<file path="src/rtl/affine_schedule_sequencer.sv">
// affine_schedule_sequencer
//
// Walks a loop nest of up to NUM_DIMS dimensions and issues one `step` pulse per
// iteration at the cycle given by an affine schedule:
//   sched_time = starting_cycle + sum over active dims of sched_loc[i]
// where sched_loc[i] accumulates sched_strides[i] for each iteration of dim i.
//
// Ports:
//   clk, rst_n       clock, asynchronous active-low reset
//   clk_en           global enable; low freezes all state and forces step=0
//   flush            synchronous clear to IDLE (qualified by clk_en)
//   start            begin a schedule (accepted in IDLE or DONE)
//   dimensionality   number of active dims, dim 0 innermost
//   ranges           per-dim iteration counts (0 means 2^WIDTH)
//   sched_strides    per-dim cycle offset added per iteration
//   starting_cycle   cycle of the first iteration relative to run start
//   step             one-cycle pulse per scheduled iteration
//   busy / done      state is RUN / DONE
//   sched_err        sticky: an iteration issued after its scheduled cycle
//   iter_count       steps issued since start, wraps
module affine_schedule_sequencer #(
  parameter int unsigned NUM_DIMS = 6,
  parameter int unsigned WIDTH    = 16
) (
  input  logic                               clk,
  input  logic                               rst_n,
  input  logic                               clk_en,
  input  logic                               flush,
  input  logic                               start,
  input  logic [3:0]                         dimensionality,
  input  logic [NUM_DIMS-1:0][WIDTH-1:0]     ranges,
  input  logic [NUM_DIMS-1:0][WIDTH-1:0]     sched_strides,
  input  logic [WIDTH-1:0]                   starting_cycle,
  output logic                               step,
  output logic                               busy,
  output logic                               done,
  output logic                               sched_err,
  output logic [WIDTH-1:0]                   iter_count
);

  typedef enum logic [1:0] {StIdle, StRun, StDone} state_e;

  state_e                          r_state;
  state_e                          w_state_d;
  logic [WIDTH-1:0]                r_cycle_cnt;
  logic [NUM_DIMS-1:0][WIDTH-1:0]  r_dim_cnt;
  logic [NUM_DIMS-1:0][WIDTH-1:0]  r_sched_loc;
  logic [WIDTH-1:0]                r_iter_count;
  logic                            r_sched_err;

  logic [NUM_DIMS-1:0]             w_active;
  logic [NUM_DIMS-1:0]             w_at_max;
  logic [NUM_DIMS-1:0]             w_upd;
  logic                            w_last;
  logic [WIDTH-1:0]                w_sched_time;
  logic                            w_start;

  // Per-dim decode: activity, wrap point and carry chain from inner dims.
  always_comb begin
    logic carry;
    carry        = 1'b1;
    w_sched_time = starting_cycle;
    w_active     = '0;
    w_at_max     = '0;
    w_upd        = '0;
    for (int i = 0; i < int'(NUM_DIMS); i++) begin
      w_active[i] = (i < int'(dimensionality));
      // ranges-1 wraps, so ranges==0 gives a full 2^WIDTH trip count
      w_at_max[i] = (r_dim_cnt[i] == ranges[i] - WIDTH'(1));
      w_upd[i]    = w_active[i] & carry;
      carry       = carry & w_at_max[i];
      if (w_active[i]) begin
        w_sched_time = w_sched_time + r_sched_loc[i];
      end
    end
    w_last = &(w_at_max | ~w_active);
  end

  assign step       = clk_en && (r_state == StRun) && (r_cycle_cnt >= w_sched_time);
  assign busy       = (r_state == StRun);
  assign done       = (r_state == StDone);
  assign sched_err  = r_sched_err;
  assign iter_count = r_iter_count;
  assign w_start    = start && !flush && (r_state != StRun);

  always_comb begin
    w_state_d = r_state;
    unique case (r_state)
      StIdle, StDone: begin
        if (start) begin
          w_state_d = (dimensionality == 4'd0) ? StDone : StRun;
        end
      end
      StRun: begin
        if (step && w_last) begin
          w_state_d = StDone;
        end
      end
      default: w_state_d = StIdle;
    endcase
    if (flush) begin
      w_state_d = StIdle;
    end
  end

  always_ff @(posedge clk or negedge rst_n) begin
    if (!rst_n) begin
      r_state <= StIdle;
    end else if (clk_en) begin
      r_state <= w_state_d;
    end
  end

  always_ff @(posedge clk or negedge rst_n) begin
    if (!rst_n) begin
      r_cycle_cnt  <= '0;
      r_dim_cnt    <= '0;
      r_sched_loc  <= '0;
      r_iter_count <= '0;
      r_sched_err  <= 1'b0;
    end else if (clk_en) begin
      if (flush || w_start) begin
        r_cycle_cnt  <= '0;
        r_dim_cnt    <= '0;
        r_sched_loc  <= '0;
        r_iter_count <= '0;
        r_sched_err  <= 1'b0;
      end else if (r_state == StRun) begin
        if (r_cycle_cnt != '1) begin
          r_cycle_cnt <= r_cycle_cnt + WIDTH'(1);
        end
        if (step) begin
          r_iter_count <= r_iter_count + WIDTH'(1);
          if (r_cycle_cnt > w_sched_time) begin
            r_sched_err <= 1'b1;
          end
          for (int i = 0; i < int'(NUM_DIMS); i++) begin
            if (w_upd[i]) begin
              if (w_at_max[i]) begin
                r_dim_cnt[i]   <= '0;
                r_sched_loc[i] <= '0;
              end else begin
                r_dim_cnt[i]   <= r_dim_cnt[i] + WIDTH'(1);
                r_sched_loc[i] <= r_sched_loc[i] + sched_strides[i];
              end
            end
          end
        end
      end
    end
  end

endmodule

</file>
<file path="config.mk">
export PLATFORM = ihp-sg13g2
export DESIGN_NAME = affine_schedule_sequencer
export DESIGN_NICKNAME = d
export VERILOG_FILES = /design/src/rtl/affine_schedule_sequencer.sv
export SDC_FILE = /design/constraint.sdc
export NUM_CORES = 1
export LEC_CHECK = 0
export ABC_AREA = 1
export BUFFER_PORTS_ARGS = -buffer_cell sg13g2_buf_2
export CAP_MARGIN = 20
export CORE_MARGIN = 20
export CORE_UTILIZATION = 55
export CTS_BUF_LIST = sg13g2_buf_8
export CTS_CLUSTER_DIAMETER = 50
export CTS_CLUSTER_SIZE = 8
export DETAILED_ROUTE_END_ITERATION = 8
export PLACE_DENSITY = 0.79
export RECOVER_POWER = 100
export SETUP_SLACK_MARGIN = 0.15
export SLEW_MARGIN = 20
export SYNTH_ARGS = -nofsm -noshare
export SYNTH_HDL_FRONTEND = slang
export SYNTH_SLANG_ARGS = --single-unit
</file>
<file path="constraint.sdc">
create_clock -name clk -period 24 [get_ports clk]
set_input_delay 7.2 -clock clk [delete_from_list [all_inputs] [get_ports clk]]
set_output_delay 7.2 -clock clk [all_outputs]
set_load 0.05 [all_outputs]
</file>
<file path="ihp-sg13g2_excerpts/config.mk">
# Some lines of ihp-sg13g2/config.mk
# The design's config.mk overrides what is set with ?=.
export DONT_USE_CELLS += \
sg13g2_lgcp_1 \
sg13g2_sighold \
sg13g2_slgcp_1 \
sg13g2_dfrbp_2
export IO_PLACER_V ?= Metal2
export IO_PLACER_H ?= Metal3
export MIN_ROUTING_LAYER    ?= Metal2
export MAX_ROUTING_LAYER    ?= Metal5
</file>
<file path="ihp-sg13g2_excerpts/tech.lef">
# Some lines of ihp-sg13g2/lef/sg13g2_tech.lef
LAYER Metal2
  TYPE ROUTING ;
  DIRECTION VERTICAL ;
  PITCH 0.48 ;
  WIDTH 0.20 ;
END Metal2
LAYER Metal3
  TYPE ROUTING ;
  DIRECTION HORIZONTAL ;
  PITCH 0.42 ;
  WIDTH 0.20 ;
END Metal3
LAYER Metal4
  TYPE ROUTING ;
  DIRECTION VERTICAL ;
  PITCH 0.48 ;
  WIDTH 0.20 ;
END Metal4
LAYER Metal5
  TYPE ROUTING ;
  DIRECTION HORIZONTAL ;
  PITCH 0.42 ;
  WIDTH 0.20 ;
END Metal5
# Some lines of ihp-sg13g2/lef/sg13g2_stdcell.lef
SITE CoreSite
  CLASS CORE ;
  SIZE 0.48 BY 3.78 ;
END CoreSite
</file>
<file path="ihp-sg13g2_excerpts/setRC.tcl">
# Some lines of ihp-sg13g2/setRC.tcl
# kohm/um and pF/um, for estimates until the routed wires are extracted.
set_layer_rc -layer Metal2 -resistance 2.53519E-03 -capacitance 1.69121E-04
set_layer_rc -layer Metal3 -resistance 1.54329E-03 -capacitance 1.82832E-04
set_layer_rc -layer Metal4 -resistance 6.31424E-04 -capacitance 1.66454E-04
set_layer_rc -layer Metal5 -resistance 6.84051E-04 -capacitance 8.57431E-05
set_wire_rc -signal -resistance 2.07259E-03 -capacitance 1.73072E-04
set_wire_rc -clock -resistance 2.48603E-03 -capacitance 1.44812E-04
</file>
<file path="ihp-sg13g2_excerpts/cells.lib">
/* Excerpt of the cell library that the flow read, with its values unchanged. Cells: for some kinds
   of gate, the type with the most instances after synthesis of the first run. It also covers part
   of the worst setup path after synthesis of the first run. Some of that path's arcs have their
   delay table, in full. The other tables are samples, cut to their first index points. Other cells,
   attributes and tables are omitted. */
/* ihp-sg13g2/lib/sg13g2_stdcell_typ_1p20V_25C.lib */
library (sg13g2_stdcell_typ_1p20V_25C) {
  delay_model : table_lookup;
  capacitive_load_unit (1,pf);
  leakage_power_unit : "1pW";
  time_unit : "1ns";
  voltage_unit : "1V";
  nom_temperature : 25;
  nom_voltage : 1.2;
  operating_conditions (sg13g2_stdcell_typ_1p20V_25C) {
    process : 1;
    temperature : 25;
    voltage : 1.2;
  }
  power_lut_template (POWER_7x7ds1) {
    variable_1 : input_transition_time;
    variable_2 : total_output_net_capacitance;
  }
  lu_table_template (TIMING_DELAY_7x7ds1) {
    variable_1 : input_net_transition;
    variable_2 : total_output_net_capacitance;
  }
  cell (sg13g2_buf_8) {
    area : 23.5872;
    pin (X) {
      direction : "output";
      function : "A";
      timing () {
        related_pin : "A";
        timing_sense : positive_unate;
        timing_type : combinational;
        cell_rise (TIMING_DELAY_7x7ds1) {
          index_1 ("0.0186, 0.0966, 0.174, 0.3294, 0.6408, 1.263, 2.5074");
          index_2 ("0.001, 0.1872, 0.312, 0.5184, 0.864, 1.44, 2.4");
          values ( \
            "0.0558704, 0.128711, 0.172578, 0.244419, 0.365035, 0.565099, 0.898737", \
            "0.0936785, 0.167695, 0.211413, 0.283443, 0.403843, 0.604508, 0.938082", \
            "0.118276, 0.194256, 0.23788, 0.309986, 0.430223, 0.630608, 0.964049", \
            "0.153844, 0.234287, 0.277558, 0.348997, 0.468887, 0.668695, 1.00243", \
            "0.202884, 0.292883, 0.335451, 0.406911, 0.526009, 0.725633, 1.05896", \
            "0.269509, 0.377137, 0.419155, 0.489546, 0.608051, 0.806617, 1.13888", \
            "0.359444, 0.487487, 0.536873, 0.606497, 0.725066, 0.923544, 1.25452" \
          );
        }
      }
    }
    pin (A) {
      direction : "input";
      capacitance : 0.00856578;
    }
  }
  cell (sg13g2_inv_1) {
    area : 5.4432;
    cell_leakage_power : 63.0032;
    pin (Y) {
      direction : "output";
      function : "!(A)";
    }
    pin (A) {
      direction : "input";
      capacitance : 0.00286745;
    }
  }
  cell (sg13g2_nand2_1) {
    area : 7.2576;
    cell_leakage_power : 81.2456;
    pin (Y) {
      direction : "output";
      function : "!(A*B)";
      internal_power () {
        related_pin : "B";
        rise_power (POWER_7x7ds1) {
          index_1 ("0.0186, 0.0966");
          index_2 ("0.001, 0.0234");
          values ( \
            "0.00191815, 0.00206323", \
            "0.00176814, 0.00192937" \
          );
        }
      }
    }
    pin (A) {
      direction : "input";
      capacitance : 0.00288593;
    }
    pin (B) {
      direction : "input";
      capacitance : 0.00297812;
    }
  }
  cell (sg13g2_nor2_1) {
    area : 7.2576;
    cell_leakage_power : 82.9235;
    pin (Y) {
      direction : "output";
      function : "!(A+B)";
      internal_power () {
        related_pin : "B";
        rise_power (POWER_7x7ds1) {
          index_1 ("0.0186, 0.0966");
          index_2 ("0.001, 0.0234, 0.039");
          values ( \
            "0.00214703, 0.00254861, 0.00255102", \
            "0.00206685, 0.00230515, 0.00233929" \
          );
        }
      }
    }
    pin (A) {
      direction : "input";
      capacitance : 0.00304068;
    }
    pin (B) {
      direction : "input";
      capacitance : 0.00291906;
    }
  }
  cell (sg13g2_o21ai_1) {
    area : 9.072;
    pin (Y) {
      direction : "output";
      function : "!((A1+A2)*B1)";
      timing () {
        related_pin : "A2";
        timing_sense : negative_unate;
        timing_type : combinational;
        cell_rise (TIMING_DELAY_7x7ds1) {
          index_1 ("0.0186, 0.0966, 0.174, 0.3294, 0.6408, 1.263, 2.5074");
          index_2 ("0.001, 0.0234, 0.039, 0.0648, 0.108, 0.18, 0.3");
          values ( \
            "0.0584838, 0.216364, 0.323736, 0.501108, 0.797254, 1.29094, 2.11355", \
            "0.0878974, 0.251992, 0.359716, 0.537206, 0.834034, 1.32767, 2.1505", \
            "0.108542, 0.286795, 0.394957, 0.572486, 0.869307, 1.3633, 2.186", \
            "0.138326, 0.351492, 0.466028, 0.646014, 0.942668, 1.43697, 2.25916", \
            "0.182284, 0.454787, 0.590403, 0.787454, 1.09313, 1.58775, 2.4096", \
            "0.246029, 0.602823, 0.773941, 1.01491, 1.36082, 1.8818, 2.7062", \
            "0.341258, 0.812032, 1.03885, 1.34698, 1.78162, 2.39048, 3.28783" \
          );
        }
      }
    }
    pin (A1) {
      direction : "input";
      capacitance : 0.00337155;
    }
    pin (A2) {
      direction : "input";
      capacitance : 0.0033406;
    }
    pin (B1) {
      direction : "input";
      capacitance : 0.00320963;
    }
  }
}
</file>
### Cells and area after synthesis of the first run, for the excerpt's cell types

Cells by type:

| cell | count | total area (um2) |
|---|---|---|
| nand2_1 | 1094 | 7939.8 |
| inv_1 | 444 | 2416.8 |
| nor2_1 | 431 | 3128.0 |
| o21ai_1 | 98 | 889.1 |
| buf_8 | 16 | 377.4 |
| types not in the excerpt (31) | 1906 | 28756.4 |
| total | 3989 | 43507.4 |

### Worst setup path after synthesis of the first run, arc by arc

No wires, ideal clock.

| launch | value |
|---|---|
| kind | input to output |
| input arrival | 7.2000 ns |

Arc by arc:

| cell | pins | edge in and out | slew at the input (ns) | fanout | load (pF) | arc delay (ns) | output arrival (ns) |
|---|---|---|---|---|---|---|---|
| nor2_2 | A->Y | fall->rise | 0.0000 | 1 | 0.0087 | 0.0562 | 7.2562 |
| buf_8 | A->X | rise->rise | 0.0516 | 5 | 0.0144 | 0.0771 | 7.3333 |
| nand3_1 | A->Y | rise->fall | 0.0223 | 1 | 0.0036 | 0.0607 | 7.3940 |
| buf_4 | A->X | fall->fall | 0.0566 | 4 | 0.0251 | 0.0976 | 7.4916 |
| buf_8 | A->X | fall->fall | 0.0351 | 10 | 0.0279 | 0.0804 | 7.5720 |
| nand3_1 | A->Y | fall->rise | 0.0265 | 2 | 0.0091 | 0.0517 | 7.6237 |
| nand2_2 | B->Y | rise->fall | 0.0540 | 2 | 0.0106 | 0.0664 | 7.6901 |
| nor2b_2 | A->Y | fall->rise | 0.0482 | 3 | 0.0124 | 0.0737 | 7.7638 |
| a21oi_2 | A2->Y | rise->fall | 0.0730 | 3 | 0.0088 | 0.0780 | 7.8418 |
| o21ai_1 | A2->Y | fall->rise | 0.0533 | 3 | 0.0146 | 0.1690 | 8.0108 |
| nand2_2 | B->Y | rise->fall | 0.1797 | 2 | 0.0057 | 0.0849 | 8.0957 |
| nand3_1 | A->Y | fall->rise | 0.0478 | 2 | 0.0058 | 0.0498 | 8.1455 |
| (+32 left out) | n/a | n/a | n/a | n/a | n/a | n/a | n/a |
| buf_2 | A->X | rise->rise | 0.0657 | 4 | 0.0153 | 0.1008 | 10.2620 |
| nand2b_1 | B->Y | rise->fall | 0.0444 | 2 | 0.0061 | 0.0681 | 10.3302 |
| o21ai_1 | A1->Y | fall->rise | 0.0520 | 1 | 0.0058 | 0.1132 | 10.4434 |
| nor2b_2 | A->Y | rise->fall | 0.0967 | 2 | 0.0060 | 0.0484 | 10.4917 |
| o21ai_1 | A2->Y | fall->rise | 0.0316 | 2 | 0.0062 | 0.1002 | 10.5919 |
| nand2_1 | B->Y | rise->fall | 0.0986 | 1 | 0.0058 | 0.0830 | 10.6749 |
| nor2_2 | A->Y | fall->rise | 0.0534 | 2 | 0.0086 | 0.0735 | 10.7484 |
| nand2_2 | A->Y | rise->fall | 0.0578 | 1 | 0.0055 | 0.0492 | 10.7976 |
| nand2_2 | A->Y | fall->rise | 0.0362 | 3 | 0.0090 | 0.0371 | 10.8347 |
| nand3_1 | A->Y | rise->fall | 0.0367 | 2 | 0.0111 | 0.1123 | 10.9470 |
| inv_2 | A->Y | fall->rise | 0.1593 | 8 | 0.0232 | 0.0950 | 11.0420 |
| buf_2 | A->X | rise->rise | 0.0774 | 10 | 0.0764 | 0.1966 | 11.2387 |

| end of the path | value |
|---|---|
| arrival time | 11.2387 ns |
| required time | 16.8000 ns |
| path slack | 5.5613 ns |

==> flow_summary.html, run 1 <==
<table>
<tr><th>Metric</th><th>Value</th></tr>
<tr><th colspan="2">Synthesis</th></tr>
<tr><td>Cell with the most instances after synthesis</td><td>nand2_1</td></tr>
<tr><td>Part of the Yosys area used for sequential elements</td><td>around a quarter</td></tr>
<tr><td>Cell taking the most area after synthesis</td><td>dfrbpq_1</td></tr>
<tr><td>Main synth FF type</td><td>dfrbpq_1</td></tr>
<tr><td>Count of unique library cells instantiated by Yosys</td><td>36</td></tr>
<tr><td>Post-Syn Nets</td><td>4206</td></tr>
<tr><td>Synthesis warning total</td><td>1</td></tr>
<tr><td>Number of synthesized register bits</td><td>227</td></tr>
<tr><td>Synthesized area per cell</td><td>~11 um2</td></tr>
<tr><td>Share of the synthesized area in the top cell type</td><td>25.56%</td></tr>
<tr><td>Top cells by area, synth</td><td>dfrbpq_1 26%, nand2_1 18%, nand3_1 9.5%</td></tr>
<tr><td>Instance count of the mapped netlist</td><td>3989</td></tr>
<tr><td>Top post-synthesis cells by count</td><td>1094 x nand2_1, 454 x nand3_1, 444 x inv_1, 431 x nor2_1, 252 x xnor2_1</td></tr>
<tr><td>Summed instance area of the synthesized netlist</td><td>around 0.044 mm2</td></tr>
<tr><th colspan="2">Layout</th></tr>
<tr><td>Final design instance area without fill</td><td>around 0.046 mm2</td></tr>
<tr><td>Footprint of the multi-input gates</td><td>0.02682 mm2</td></tr>
<tr><td>Proportion of layout cells with a drive suffix above 1</td><td>9.879%</td></tr>
<tr><td>Post-layout instance count excluding filler cells</td><td>about 4.2k</td></tr>
<tr><td>Number of fill cells in the layout</td><td>4611</td></tr>
<tr><td>Number of diodes</td><td>0</td></tr>
<tr><td>Storage cell area</td><td>0.01112 mm2</td></tr>
<tr><td>Fraction of the core area covered by cells at the end of the flow</td><td>58.87%</td></tr>
<tr><td>Layout overhead on the synthesized area</td><td>4.846%</td></tr>
<tr><td>Final Net Count</td><td>4392</td></tr>
<tr><th colspan="2">Routing</th></tr>
<tr><td>Via-per-instance ratio</td><td>5.559</td></tr>
<tr><td>Total Routed Length</td><td>between 80000 and 90000 um</td></tr>
<tr><td>Detailed-route via count</td><td>between 20k and 25k</td></tr>
<tr><td>Metal2 Wirelength</td><td>roughly 45000 um</td></tr>
<tr><td>Antenna-violating nets left</td><td>0</td></tr>
<tr><td>Detailed-routed wire length on Metal3</td><td>38610 um</td></tr>
<tr><td>Remaining routing DRC violations</td><td>0</td></tr>
<tr><td>Total length of routed Metal4 wires</td><td>between 2000 and 3000 um</td></tr>
<tr><td>Drt initial violations</td><td>about 1.0k</td></tr>
<tr><td>Detail-routed net length per standard cell</td><td>around 20 um</td></tr>
<tr><td>Iteration count of the initial detailed-routing pass</td><td>5</td></tr>
<tr><td>Highest metal layer with signal wires</td><td>Metal5</td></tr>
<tr><th colspan="2">Floorplanning</th></tr>
<tr><td>Effective utilization at floorplan</td><td>about 56%</td></tr>
<tr><td>Vert. Die Dim</td><td>between 300 and 400 um</td></tr>
<tr><td>Number of tapcells</td><td>0</td></tr>
<tr><td>Total I/O pin count</td><td>~240</td></tr>
<tr><td>Number of cell rows</td><td>73</td></tr>
<tr><td>Horiz. Die Dim</td><td>between 300 and 400 um</td></tr>
<tr><td>Die Outline Area</td><td>between 0.1 and 0.15 mm2</td></tr>
<tr><td>Core box area</td><td>~0.077 mm2</td></tr>
<tr><th colspan="2">Placed design</th></tr>
<tr><td>Place WS</td><td>around 4.4 ns</td></tr>
<tr><td>Placed cell count</td><td>around 4k</td></tr>
<tr><td>Placement Cell Area</td><td>about 0.044 mm2</td></tr>
<tr><td>Routability cong.</td><td>between 0.5 and 0.6</td></tr>
<tr><td>Detail Placement HPWL</td><td>~71000 um</td></tr>
<tr><td>Port bufs</td><td>236</td></tr>
<tr><th colspan="2">STA</th></tr>
<tr><td>Maximum achievable frequency</td><td>between 50 and 60 MHz</td></tr>
<tr><td>Pins over their fanout limit</td><td>0</td></tr>
<tr><td>RSZ-0062 raised after global routing</td><td>no</td></tr>
<tr><td>Final worst hold slack</td><td>0.3007 ns</td></tr>
<tr><td>Final-report max-slew violation count</td><td>0</td></tr>
<tr><td>Fin Setup TNS</td><td>0 ns</td></tr>
<tr><td>Worst-case setup margin in the final layout</td><td>4.119 ns</td></tr>
<tr><td>Worst Clk Skew</td><td>about 0.013 ns</td></tr>
<tr><td>Slew @ Worst Pin</td><td>roughly 0.9 ns</td></tr>
<tr><td>Slew headroom</td><td>a little under two thirds</td></tr>
<tr><td>Final worst-path cycle share</td><td>approximately 83%</td></tr>
<tr><td>Final count of negative-setup-slack endpoints</td><td>0</td></tr>
<tr><td>Post-layout min period</td><td>between 15 and 20 ns</td></tr>
<tr><td>Final hold viol count</td><td>0</td></tr>
<tr><th colspan="2">Global routing</th></tr>
<tr><td>Antenna violations before repair</td><td>0</td></tr>
<tr><td>Total overflow reported by the global router</td><td>0</td></tr>
<tr><td>Total Routing Usage GR</td><td>roughly 11%</td></tr>
<tr><td>Global-route wire length before repair</td><td>between 100000 and 150000 um</td></tr>
<tr><td>Pin count of the biggest net entering global routing</td><td>9</td></tr>
<tr><td>Number of global-route vias before repair</td><td>22.96k</td></tr>
<tr><th colspan="2">CTS</th></tr>
<tr><td>Number of buffers added for setup after CTS</td><td>0</td></tr>
<tr><td>Total clock buffers created by CTS</td><td>57</td></tr>
<tr><td>CTS Root Cell</td><td>buf_8</td></tr>
<tr><td>Clock latency at the later pin of the worst-skew pair</td><td>~0.31 ns</td></tr>
<tr><td>Largest buffer count on any clock path</td><td>3</td></tr>
<tr><td>CTS-repair resized insts</td><td>0</td></tr>
<tr><td>H-Tree Depth</td><td>3</td></tr>
<tr><td>TritonCTS clock tree</td><td>done</td></tr>
<tr><td>CTS sink cnt</td><td>227</td></tr>
<tr><td>Count of hold-fix buffers inserted at cts</td><td>0</td></tr>
<tr><td>Clock transition at the register clock pins on the worst setup and hold paths after CTS</td><td>0.03 ns</td></tr>
<tr><th colspan="2">Power and ir drop</th></tr>
<tr><td>Max VDD drop</td><td>5430 uV</td></tr>
<tr><td>Power density over the cells</td><td>between 50 and 60 mW/mm2</td></tr>
<tr><td>Final total power</td><td>2.284 mW</td></tr>
<tr><td>P_leak</td><td>between 2000 and 2500 nW</td></tr>
<tr><th colspan="2">Critical path</th></tr>
<tr><td>R2r setup slk</td><td>roughly 17 ns</td></tr>
<tr><td>Library cell appearing most often on the critical path</td><td>nand2_1</td></tr>
<tr><td>Arrival @ worst endpoint</td><td>12.68 ns</td></tr>
<tr><td>Number of cells on the worst reg-to-reg path</td><td>slightly below 60</td></tr>
<tr><td>CP Capture Type</td><td>output pin</td></tr>
<tr><td>CP peak stage delay</td><td>0.47 ns</td></tr>
<tr><td>Critical Path Start Type</td><td>input pin</td></tr>
<tr><td>Biggest fanout along the worst timing path</td><td>8</td></tr>
<tr><td>Crit Path Category</td><td>input pin to output pin</td></tr>
<tr><td>Critical Path Source</td><td>dimensionality[2]</td></tr>
<tr><td>Data required time at the worst endpoint</td><td>approximately 17 ns</td></tr>
<tr><td>Critical Path Slowest Stage Cell</td><td>nand3_1</td></tr>
<tr><td>Start of the worst register-to-register path</td><td>r_sched_loc[1]$_DFFE_PN0P_</td></tr>
<tr><th colspan="2">Run status</th></tr>
<tr><td>Outcome</td><td>complete, no violations</td></tr>
<tr><th colspan="2">Min path</th></tr>
<tr><td>Hold Path Depth</td><td>2</td></tr>
<tr><td>Worst hold start</td><td>r_dim_cnt[77]$_DFFE_PN0P_</td></tr>
<tr><td>Worst hold path type</td><td>flip-flop to flip-flop</td></tr>
<tr><th colspan="2">Flow run</th></tr>
<tr><td>Max_cap viols</td><td>0</td></tr>
</table>
cells by family after synthesis:
logic type,count (synthesis),synth area share (%)
xor gates and xnor gates,322,10.74
DFF,227,25.56
and+or+nand+nor,2469,46.00
AOI/OAI and AO/OA,233,4.992
buffers and inverters,738,12.70
registers in the layout (all words and copies together), names as in the netlist:
name,cells
r_dim_cnt,96
r_sched_loc,96
iter_count,16
r_cycle_cnt,16
r_state,2
sched_err,1
critical path: cells and delay by family:
family,cells,cell delay (ns)
buffers and inverters,5,0.50
and+or+nand+nor,36,3.73
AOI/OAI and AO/OA,9,1.13
xor gates and xnor gates,1,0.10
cell usage in the layout, fill, tap and decap left out, types with 74 or more instances in the layout:
cell type,netlist,final
nand2_2,90,83
buf_2,33,213
nand2_1,1094,1101
o21ai_1,98,98
nand3_1,454,454
nor3_1,159,159
inv_1,444,450
a21oi_1,120,121
nor2_1,431,433
xnor2_1,252,252
nand2b_1,74,74
dfrbpq_1,227,227
buf_1,194,200
routing by layer:
layer | GRT usage [%] | vias to the layer above
Metal1 | - | 12890
Metal2 | 25.94 | 10110
Metal3 | 17.67 | 411
Metal4 | 0.1906 | 4
Metal5 | 0 | -
layout make-up:
type,count,area share [%]
clock buffers,66,3.413
clock inverters,29,0.5648
inverters,452,5.433
multi-input cells,3024,58.79
flip-flops and latches,227,24.38
repair buffers,413,7.418
report_power, final:
part           switching (mW)  internal, mW  total (mW)
clock network           0.134         0.210       0.346
registers              0.0733         0.627       0.700
logic                   0.754         0.484        1.24
total                   0.961          1.32        2.28
worst paths after layout:
kind / end
max: step
min: r_dim_cnt[77]$_DFFE_PN0P_
max reg2reg: r_dim_cnt[6]$_DFFE_PN0P_
min reg2reg: r_dim_cnt[77]$_DFFE_PN0P_
max in group asynchronous: r_sched_loc[11]$_DFFE_PN0P_
min in group asynchronous: iter_count[12]$_DFFE_PN0P_
(Power assumes the default switching activity.)
==> inputs of run 2 (changes only) <==
==> constraint.sdc (replaced) <==
create_clock -name clk -period 18.73 [get_ports clk]
set_input_delay 5.619 -clock clk [delete_from_list [all_inputs] [get_ports clk]]
set_output_delay 5.619 -clock clk [all_outputs]
set_load 0.05 [all_outputs]
==> flow_summary.html, run 2 (synthesized netlist as in run 1, its figures left out) <==
<table>
<tr><th>Metric</th><th>Value</th></tr>
<tr><th colspan="2">Run status</th></tr>
<tr><td>Outcome</td><td>complete, no violations</td></tr>
<tr><th colspan="2">Routing</th></tr>
<tr><td>Iteration count of the initial detailed-routing pass</td><td>4 (-1)</td></tr>
<tr><td>Antenna-violating nets left</td><td>0 (unchanged)</td></tr>
<tr><td>Total Routed Length</td><td>85060 um (-0.85%)</td></tr>
<tr><td>Total length of routed Metal4 wires</td><td>2613 um (-1.8%)</td></tr>
<tr><td>Highest metal layer with signal wires</td><td>Metal5</td></tr>
<tr><td>Detail-routed net length per standard cell</td><td>20.20 um (-0.83%)</td></tr>
<tr><td>Drt initial violations</td><td>1056 (+4.2%)</td></tr>
<tr><td>Metal2 Wirelength</td><td>43740 um (-1.7%)</td></tr>
<tr><td>Remaining routing DRC violations</td><td>0 (unchanged)</td></tr>
<tr><td>Detailed-route via count</td><td>23.30k (-0.47%)</td></tr>
<tr><td>Via-per-instance ratio</td><td>5.535 (-0.45%)</td></tr>
<tr><td>Detailed-routed wire length on Metal3</td><td>38700 um (+0.22%)</td></tr>
<tr><th colspan="2">Critical path</th></tr>
<tr><td>Arrival @ worst endpoint</td><td>11.04 ns (-1.64 ns)</td></tr>
<tr><td>Critical Path Slowest Stage Cell</td><td>nand3_1</td></tr>
<tr><td>Data required time at the worst endpoint</td><td>13.11 ns (-3.69 ns)</td></tr>
<tr><td>Critical Path Start Type</td><td>input pin</td></tr>
<tr><td>CP peak stage delay</td><td>0.46 ns (about the same)</td></tr>
<tr><td>Biggest fanout along the worst timing path</td><td>8 (unchanged)</td></tr>
<tr><td>Crit Path Category</td><td>input pin to output pin</td></tr>
<tr><td>CP Capture Type</td><td>output pin</td></tr>
<tr><td>Library cell appearing most often on the critical path</td><td>nand2_1</td></tr>
<tr><th colspan="2">STA</th></tr>
<tr><td>Final worst hold slack</td><td>0.3000 ns (-0.0007020 ns)</td></tr>
<tr><td>Final worst-path cycle share</td><td>about nine tenths</td></tr>
<tr><td>Pins over their fanout limit</td><td>0 (unchanged)</td></tr>
<tr><td>Final-report max-slew violation count</td><td>0 (unchanged)</td></tr>
<tr><td>Maximum achievable frequency</td><td>~60 MHz</td></tr>
<tr><td>Fin Setup TNS</td><td>0 ns (unchanged)</td></tr>
<tr><td>Worst Clk Skew</td><td>0.01248 ns (-0.0003736 ns)</td></tr>
<tr><td>Slew @ Worst Pin</td><td>0.8786 ns (-0.03994 ns)</td></tr>
<tr><td>Final hold viol count</td><td>0 (unchanged)</td></tr>
<tr><td>Post-layout min period</td><td>16.66 ns</td></tr>
<tr><td>Slew headroom</td><td>64.96% (+1.6 points)</td></tr>
<tr><td>RSZ-0062 raised after global routing</td><td>no</td></tr>
<tr><td>Final count of negative-setup-slack endpoints</td><td>0 (unchanged)</td></tr>
<tr><th colspan="2">CTS</th></tr>
<tr><td>Count of hold-fix buffers inserted at cts</td><td>0 (unchanged)</td></tr>
<tr><td>Clock transition at the register clock pins on the worst setup and hold paths after CTS</td><td>0.03 ns (about the same)</td></tr>
<tr><td>TritonCTS clock tree</td><td>done</td></tr>
<tr><td>CTS sink cnt</td><td>227 (unchanged)</td></tr>
<tr><td>Largest buffer count on any clock path</td><td>3 (unchanged)</td></tr>
<tr><td>CTS Root Cell</td><td>buf_8</td></tr>
<tr><td>H-Tree Depth</td><td>3 (unchanged)</td></tr>
<tr><td>CTS-repair resized insts</td><td>0 (unchanged)</td></tr>
<tr><td>Number of buffers added for setup after CTS</td><td>0 (unchanged)</td></tr>
<tr><td>Clock latency at the later pin of the worst-skew pair</td><td>0.31 ns (about the same)</td></tr>
<tr><td>Total clock buffers created by CTS</td><td>55 (-3.5%)</td></tr>
<tr><th colspan="2">Power and ir drop</th></tr>
<tr><td>Max VDD drop</td><td>2460 uV (-55%)</td></tr>
<tr><td>Final total power</td><td>2.928 mW (+28%)</td></tr>
<tr><td>P_leak</td><td>2134 nW (-0.80%)</td></tr>
<tr><td>Power density over the cells</td><td>64.10 mW/mm2 (+28%)</td></tr>
<tr><th colspan="2">Min path</th></tr>
<tr><td>Worst hold path type</td><td>flip-flop to flip-flop</td></tr>
<tr><th colspan="2">Layout</th></tr>
<tr><td>Footprint of the multi-input gates</td><td>0.02683 mm2 (about the same)</td></tr>
<tr><td>Final Net Count</td><td>4393 (+0.023%)</td></tr>
<tr><td>Layout overhead on the synthesized area</td><td>4.971%</td></tr>
<tr><td>Proportion of layout cells with a drive suffix above 1</td><td>9.905% (+0.026 points)</td></tr>
<tr><td>Largest registers</td><td>r_dim_cnt: 96 flops, r_sched_loc: 96 flops</td></tr>
<tr><td>Commonest cells after routing, fill and taps aside</td><td>1099 x nand2_1, 454 x nand3_1, 448 x inv_1, 434 x nor2_1, 252 x xnor2_1</td></tr>
<tr><td>Number of fill cells in the layout</td><td>4673 (+1.3%)</td></tr>
<tr><td>Number of diodes</td><td>0 (unchanged)</td></tr>
<tr><td>Most common cell after layout, fill and taps aside</td><td>nand2_1</td></tr>
<tr><td>Storage cell area</td><td>0.01112 mm2 (unchanged)</td></tr>
<tr><td>Post-layout instance count excluding filler cells</td><td>4210 (-0.024%)</td></tr>
<tr><th colspan="2">Global routing</th></tr>
<tr><td>Total overflow reported by the global router</td><td>0 (unchanged)</td></tr>
<tr><td>Number of global-route vias before repair</td><td>23.09k (+0.58%)</td></tr>
<tr><td>Global-route wire length before repair</td><td>136800 um (-0.39%)</td></tr>
<tr><td>Pin count of the biggest net entering global routing</td><td>9 (unchanged)</td></tr>
<tr><td>Antenna violations before repair</td><td>0 (unchanged)</td></tr>
<tr><td>Total Routing Usage GR</td><td>10.72% (-0.022 points)</td></tr>
<tr><th colspan="2">Placed design</th></tr>
<tr><td>Port bufs</td><td>236 (unchanged)</td></tr>
<tr><td>Detail Placement HPWL</td><td>70540 um (-0.91%)</td></tr>
<tr><td>Placed cell count</td><td>4119 (+0.073%)</td></tr>
<tr><td>Routability cong.</td><td>0.5317 (about the same)</td></tr>
<tr><th colspan="2">Floorplanning</th></tr>
<tr><td>Core box area</td><td>0.07748 mm2 (unchanged)</td></tr>
<tr><td>Die Outline Area</td><td>0.1032 mm2 (unchanged)</td></tr>
<tr><td>Number of cell rows</td><td>73 (unchanged)</td></tr>
<tr><td>Vert. Die Dim</td><td>321.3 um (unchanged)</td></tr>
<tr><td>Number of tapcells</td><td>0 (unchanged)</td></tr>
<tr><td>Horiz. Die Dim</td><td>321.3 um (unchanged)</td></tr>
<tr><td>Total I/O pin count</td><td>237 (unchanged)</td></tr>
<tr><td>Effective utilization at floorplan</td><td>56.15% (unchanged)</td></tr>
<tr><th colspan="2">Flow run</th></tr>
<tr><td>Max_cap viols</td><td>0 (unchanged)</td></tr>
</table>
==> run 2: cell count changes in the layout (fill, tap and decap cells not counted), moves of 2 or more <==
cell / delta
inv_4: -8
inv_8: +4
buf_1: +2
buf_8: +2
inv_1: -2
nand2_1: -2
nand2_2: +2
==> run 2: layer usage <==
layer / GRT usage (%) / up-vias
Metal4: 0.1699 / 2
Metal1: - / 12900
Metal2: 25.51 / 10020
Metal3: 17.95 / 383
Metal5: 0 / -
==> run 2: final cells by class <==
class | instances | share of cell area, %
multi-input combinational | 3024 | 58.74
sequential | 227 | 24.35
timing repair buffer | 416 | 7.461
inverter | 452 | 5.423
clock buffer | 68 | 3.512
clock inverter | 23 | 0.5125
==> run 2: power by group <==
part           switching (mW)  internal (mW)  total (mW)
logic                   0.961          0.621        1.58
registers              0.0931          0.803       0.897
clock network           0.171          0.277       0.449
==> run 2: worst max-delay path: cells and delay by family <==
kind            cells  cell delay, ns
xor+xnor            1            0.09
compound gates      8            1.04
buf+inv             4            0.53
simple gates       37            3.75
==> run 2: through the flow <==
step	setup slack [ns]	cell area (um2)	util, %
final	2.070	45670	58.94
after global routing	1.241	45670	58.94
after CTS	2.276	45740	59.04
after detailed placement	2.288	43910	56.67
after global placement	2.419	43910	56.67
after floorplan	3.453	43510	-
==> run 2: worst paths after layout <==
kind,from,end,slack [ns],cells past startpoint
min in group asynchronous,rst_n,iter_count[13]$_DFFE_PN0P_,5.59,1
worst min-delay path,r_dim_cnt[11]$_DFFE_PN0P_,r_dim_cnt[11]$_DFFE_PN0P_,0.30,2
max in group asynchronous,rst_n,r_sched_loc[24]$_DFFE_PN0P_,11.80,6
worst min register to register,r_dim_cnt[11]$_DFFE_PN0P_,r_dim_cnt[11]$_DFFE_PN0P_,0.30,2
worst max-delay path,dimensionality[2],step,2.07,50
worst max register to register,r_sched_loc[1]$_DFFE_PN0P_,r_dim_cnt[8]$_DFFE_PN0P_,12.15,57
==> inputs of run 3 (changes only) <==
--- a/config.mk
+++ b/config.mk
@@ -9,12 +9,12 @@
 export BUFFER_PORTS_ARGS = -buffer_cell sg13g2_buf_2
 export CAP_MARGIN = 20
 export CORE_MARGIN = 20
-export CORE_UTILIZATION = 55
+export CORE_UTILIZATION = 50
 export CTS_BUF_LIST = sg13g2_buf_8
 export CTS_CLUSTER_DIAMETER = 50
 export CTS_CLUSTER_SIZE = 8
 export DETAILED_ROUTE_END_ITERATION = 8
-export PLACE_DENSITY = 0.79
+export PLACE_DENSITY = 0.73
 export RECOVER_POWER = 100
 export SETUP_SLACK_MARGIN = 0.15
 export SLEW_MARGIN = 20
==> flow_summary.html, run 3 (synthesized netlist as in run 1, its figures left out) <==
<table>
<tr><th>Metric</th><th>Value</th></tr>
<tr><th colspan="2">STA</th></tr>
<tr><td>Post-layout min period</td><td>16.85 ns (+0.1927 ns)</td></tr>
<tr><td>Final-report max-slew violation count</td><td>0 (unchanged)</td></tr>
<tr><td>Fin Setup TNS</td><td>0 ns (unchanged)</td></tr>
<tr><td>Worst-case setup margin in the final layout</td><td>1.878 ns (-0.1927 ns)</td></tr>
<tr><td>Final worst-path cycle share</td><td>89.98% (+1.0 points)</td></tr>
<tr><td>Final worst hold slack</td><td>0.2993 ns (-0.0007330 ns)</td></tr>
<tr><td>Final count of negative-setup-slack endpoints</td><td>0 (unchanged)</td></tr>
<tr><td>RSZ-0062 raised after global routing</td><td>no</td></tr>
<tr><td>Pins over their fanout limit</td><td>0 (unchanged)</td></tr>
<tr><td>Final hold viol count</td><td>0 (unchanged)</td></tr>
<tr><td>Slew headroom</td><td>68.93% (+4.0 points)</td></tr>
<tr><td>Slew @ Worst Pin</td><td>0.7790 ns (-0.09953 ns)</td></tr>
<tr><td>Worst Clk Skew</td><td>0.01447 ns (+0.001996 ns)</td></tr>
<tr><td>Maximum achievable frequency</td><td>59.34 MHz (-1.1%)</td></tr>
<tr><th colspan="2">Routing</th></tr>
<tr><td>Drt initial violations</td><td>890 (-16%)</td></tr>
<tr><td>Antenna-violating nets left</td><td>0 (unchanged)</td></tr>
<tr><td>Iteration count of the initial detailed-routing pass</td><td>5 (+1)</td></tr>
<tr><td>Via-per-instance ratio</td><td>5.528 (-0.12%)</td></tr>
<tr><td>Remaining routing DRC violations</td><td>0 (unchanged)</td></tr>
<tr><td>Detailed-route via count</td><td>23.29k (-0.069%)</td></tr>
<tr><td>Total Routed Length</td><td>86250 um (+1.4%)</td></tr>
<tr><td>Detail-routed net length per standard cell</td><td>20.48 um (+1.3%)</td></tr>
<tr><th colspan="2">Global routing</th></tr>
<tr><td>Pin count of the biggest net entering global routing</td><td>9 (unchanged)</td></tr>
<tr><td>Total overflow reported by the global router</td><td>0 (unchanged)</td></tr>
<tr><td>Antenna violations before repair</td><td>0 (unchanged)</td></tr>
<tr><td>Number of global-route vias before repair</td><td>23.17k (+0.34%)</td></tr>
<tr><td>Total Routing Usage GR</td><td>9.930% (-0.79 points)</td></tr>
<tr><td>Global-route wire length before repair</td><td>137800 um (+0.74%)</td></tr>
<tr><th colspan="2">CTS</th></tr>
<tr><td>Clock latency at the later pin of the worst-skew pair</td><td>0.31 ns (about the same)</td></tr>
<tr><td>TritonCTS clock tree</td><td>done</td></tr>
<tr><td>Total clock buffers created by CTS</td><td>55 (unchanged)</td></tr>
<tr><td>CTS Root Cell</td><td>buf_8</td></tr>
<tr><td>Largest buffer count on any clock path</td><td>3 (unchanged)</td></tr>
<tr><td>CTS-repair resized insts</td><td>0 (unchanged)</td></tr>
<tr><td>CTS sink cnt</td><td>227 (unchanged)</td></tr>
<tr><td>H-Tree Depth</td><td>3 (unchanged)</td></tr>
<tr><td>Number of buffers added for setup after CTS</td><td>0 (unchanged)</td></tr>
<tr><td>Clock transition at the register clock pins on the worst setup and hold paths after CTS</td><td>0.03 ns (about the same)</td></tr>
<tr><td>Count of hold-fix buffers inserted at cts</td><td>0 (unchanged)</td></tr>
<tr><th colspan="2">Floorplanning</th></tr>
<tr><td>Number of cell rows</td><td>77 (+5.5%)</td></tr>
<tr><td>Effective utilization at floorplan</td><td>50.72% (-5.4 points)</td></tr>
<tr><td>Die Outline Area</td><td>0.1122 mm2 (+8.7%)</td></tr>
<tr><td>Number of tapcells</td><td>0 (unchanged)</td></tr>
<tr><td>Horiz. Die Dim</td><td>335.0 um (+4.3%)</td></tr>
<tr><td>Core box area</td><td>0.08578 mm2 (+11%)</td></tr>
<tr><td>Vert. Die Dim</td><td>335.0 um (+4.3%)</td></tr>
<tr><td>Total I/O pin count</td><td>237 (unchanged)</td></tr>
<tr><th colspan="2">Placed design</th></tr>
<tr><td>Routability cong.</td><td>0.5289 (-0.53%)</td></tr>
<tr><td>Detail Placement HPWL</td><td>71960 um (+2.0%)</td></tr>
<tr><td>Place WS</td><td>2.181 ns (-0.1072 ns)</td></tr>
<tr><td>Port bufs</td><td>236 (unchanged)</td></tr>
<tr><th colspan="2">Critical path</th></tr>
<tr><td>Critical Path Start Type</td><td>input pin</td></tr>
<tr><td>Critical Path Slowest Stage Cell</td><td>nand3_1</td></tr>
<tr><td>Biggest fanout along the worst timing path</td><td>8 (unchanged)</td></tr>
<tr><td>CP peak stage delay</td><td>0.48 ns (+0.02 ns)</td></tr>
<tr><td>R2r setup slk</td><td>11.80 ns (-0.35 ns)</td></tr>
<tr><td>Data required time at the worst endpoint</td><td>13.11 ns (about the same)</td></tr>
<tr><td>Crit Path Category</td><td>input pin to output pin</td></tr>
<tr><td>Number of buffer and inverter stages on the critical path</td><td>5 (+1)</td></tr>
<tr><td>Top Family by Delay on Critical Path</td><td>simple AND/OR/NAND/NOR gates</td></tr>
<tr><td>CP Capture Type</td><td>output pin</td></tr>
<tr><td>Arrival @ worst endpoint</td><td>11.23 ns (+0.19 ns)</td></tr>
<tr><td>Library cell appearing most often on the critical path</td><td>nand2_1</td></tr>
<tr><th colspan="2">Flow run</th></tr>
<tr><td>Max_cap viols</td><td>0 (unchanged)</td></tr>
<tr><th colspan="2">Layout</th></tr>
<tr><td>Final Net Count</td><td>4393 (unchanged)</td></tr>
<tr><td>Largest registers</td><td>r_dim_cnt: 96 flops, r_sched_loc: 96 flops</td></tr>
<tr><td>Most common cell after layout, fill and taps aside</td><td>nand2_1</td></tr>
<tr><td>Commonest cells after routing, fill and taps aside</td><td>1100 x nand2_1, 454 x nand3_1, 453 x inv_1, 435 x nor2_1, 252 x xnor2_1</td></tr>
<tr><td>Proportion of layout cells with a drive suffix above 1</td><td>9.758% (-0.15 points)</td></tr>
<tr><td>Number of diodes</td><td>0 (unchanged)</td></tr>
<tr><td>Number of fill cells in the layout</td><td>5246 (+12%)</td></tr>
<tr><td>Fraction of the core area covered by cells at the end of the flow</td><td>53.13% (-5.8 points)</td></tr>
<tr><td>Storage cell area</td><td>0.01112 mm2 (unchanged)</td></tr>
<tr><td>Footprint of the multi-input gates</td><td>0.02682 mm2 (about the same)</td></tr>
<tr><td>Layout overhead on the synthesized area</td><td>4.746%</td></tr>
<tr><th colspan="2">Power and ir drop</th></tr>
<tr><td>Power density over the cells</td><td>63.89 mW/mm2 (-0.34%)</td></tr>
<tr><td>P_leak</td><td>2670 nW (+25%)</td></tr>
<tr><td>Final total power</td><td>2.911 mW (-0.55%)</td></tr>
<tr><td>Max VDD drop</td><td>5490 uV (+120%)</td></tr>
<tr><th colspan="2">Run status</th></tr>
<tr><td>Outcome</td><td>complete, no violations</td></tr>
<tr><th colspan="2">Min path</th></tr>
<tr><td>Worst hold path type</td><td>flip-flop to flip-flop</td></tr>
</table>
-- run 3: metal layers --
layer   global-route usage (%)  vias to the layer above  wire, um
Metal5                       0                        -        33
Metal4                  0.4134                        2      3008
Metal3                   16.63                      352     39140
Metal2                   23.37                    10020     44060
Metal1                       -                    12910         -
-- run 3: where the power goes --
part | switching (mW) | internal (mW)
clock network | 0.167 | 0.260
registers | 0.0968 | 0.804
logic | 0.961 | 0.620
-- run 3: final timing paths --
kind / start / endpoint / depth (start not counted)
max: dimensionality[2] / step / 52
min: r_dim_cnt[75]$_DFFE_PN0P_ / r_dim_cnt[75]$_DFFE_PN0P_ / 2
max reg2reg: r_sched_loc[1]$_DFFE_PN0P_ / r_dim_cnt[38]$_DFFE_PN0P_ / 60
min reg2reg: r_dim_cnt[75]$_DFFE_PN0P_ / r_dim_cnt[75]$_DFFE_PN0P_ / 2
max in group asynchronous: rst_n / r_dim_cnt[57]$_DFFE_PN0P_ / 7
min in group asynchronous: rst_n / r_sched_loc[94]$_DFFE_PN0P_ / 1
-- run 3: per-stage QoR --
stage	cell area (um2)	std cells
final	45570	4212
after CTS	45660	4212
after global routing	45570	4212
after floorplan	43510	3989
after detailed placement	43910	4119
after global placement	43910	4119
-- run 3: worst min-delay path, cell delays in order (launching register included) --
cell and delay, ns:
dfrbpq_1 0.18, nand2_1 0.04, nand2_1 0.04
-- run 3: cell type report --
class | count | area share, %
clock inverters | 29 | 0.5335
clock buffers | 64 | 3.312
multi-input cells | 3024 | 58.84
flip-flops and latches | 227 | 24.40
inverters | 452 | 5.435
repair buffers | 416 | 7.477
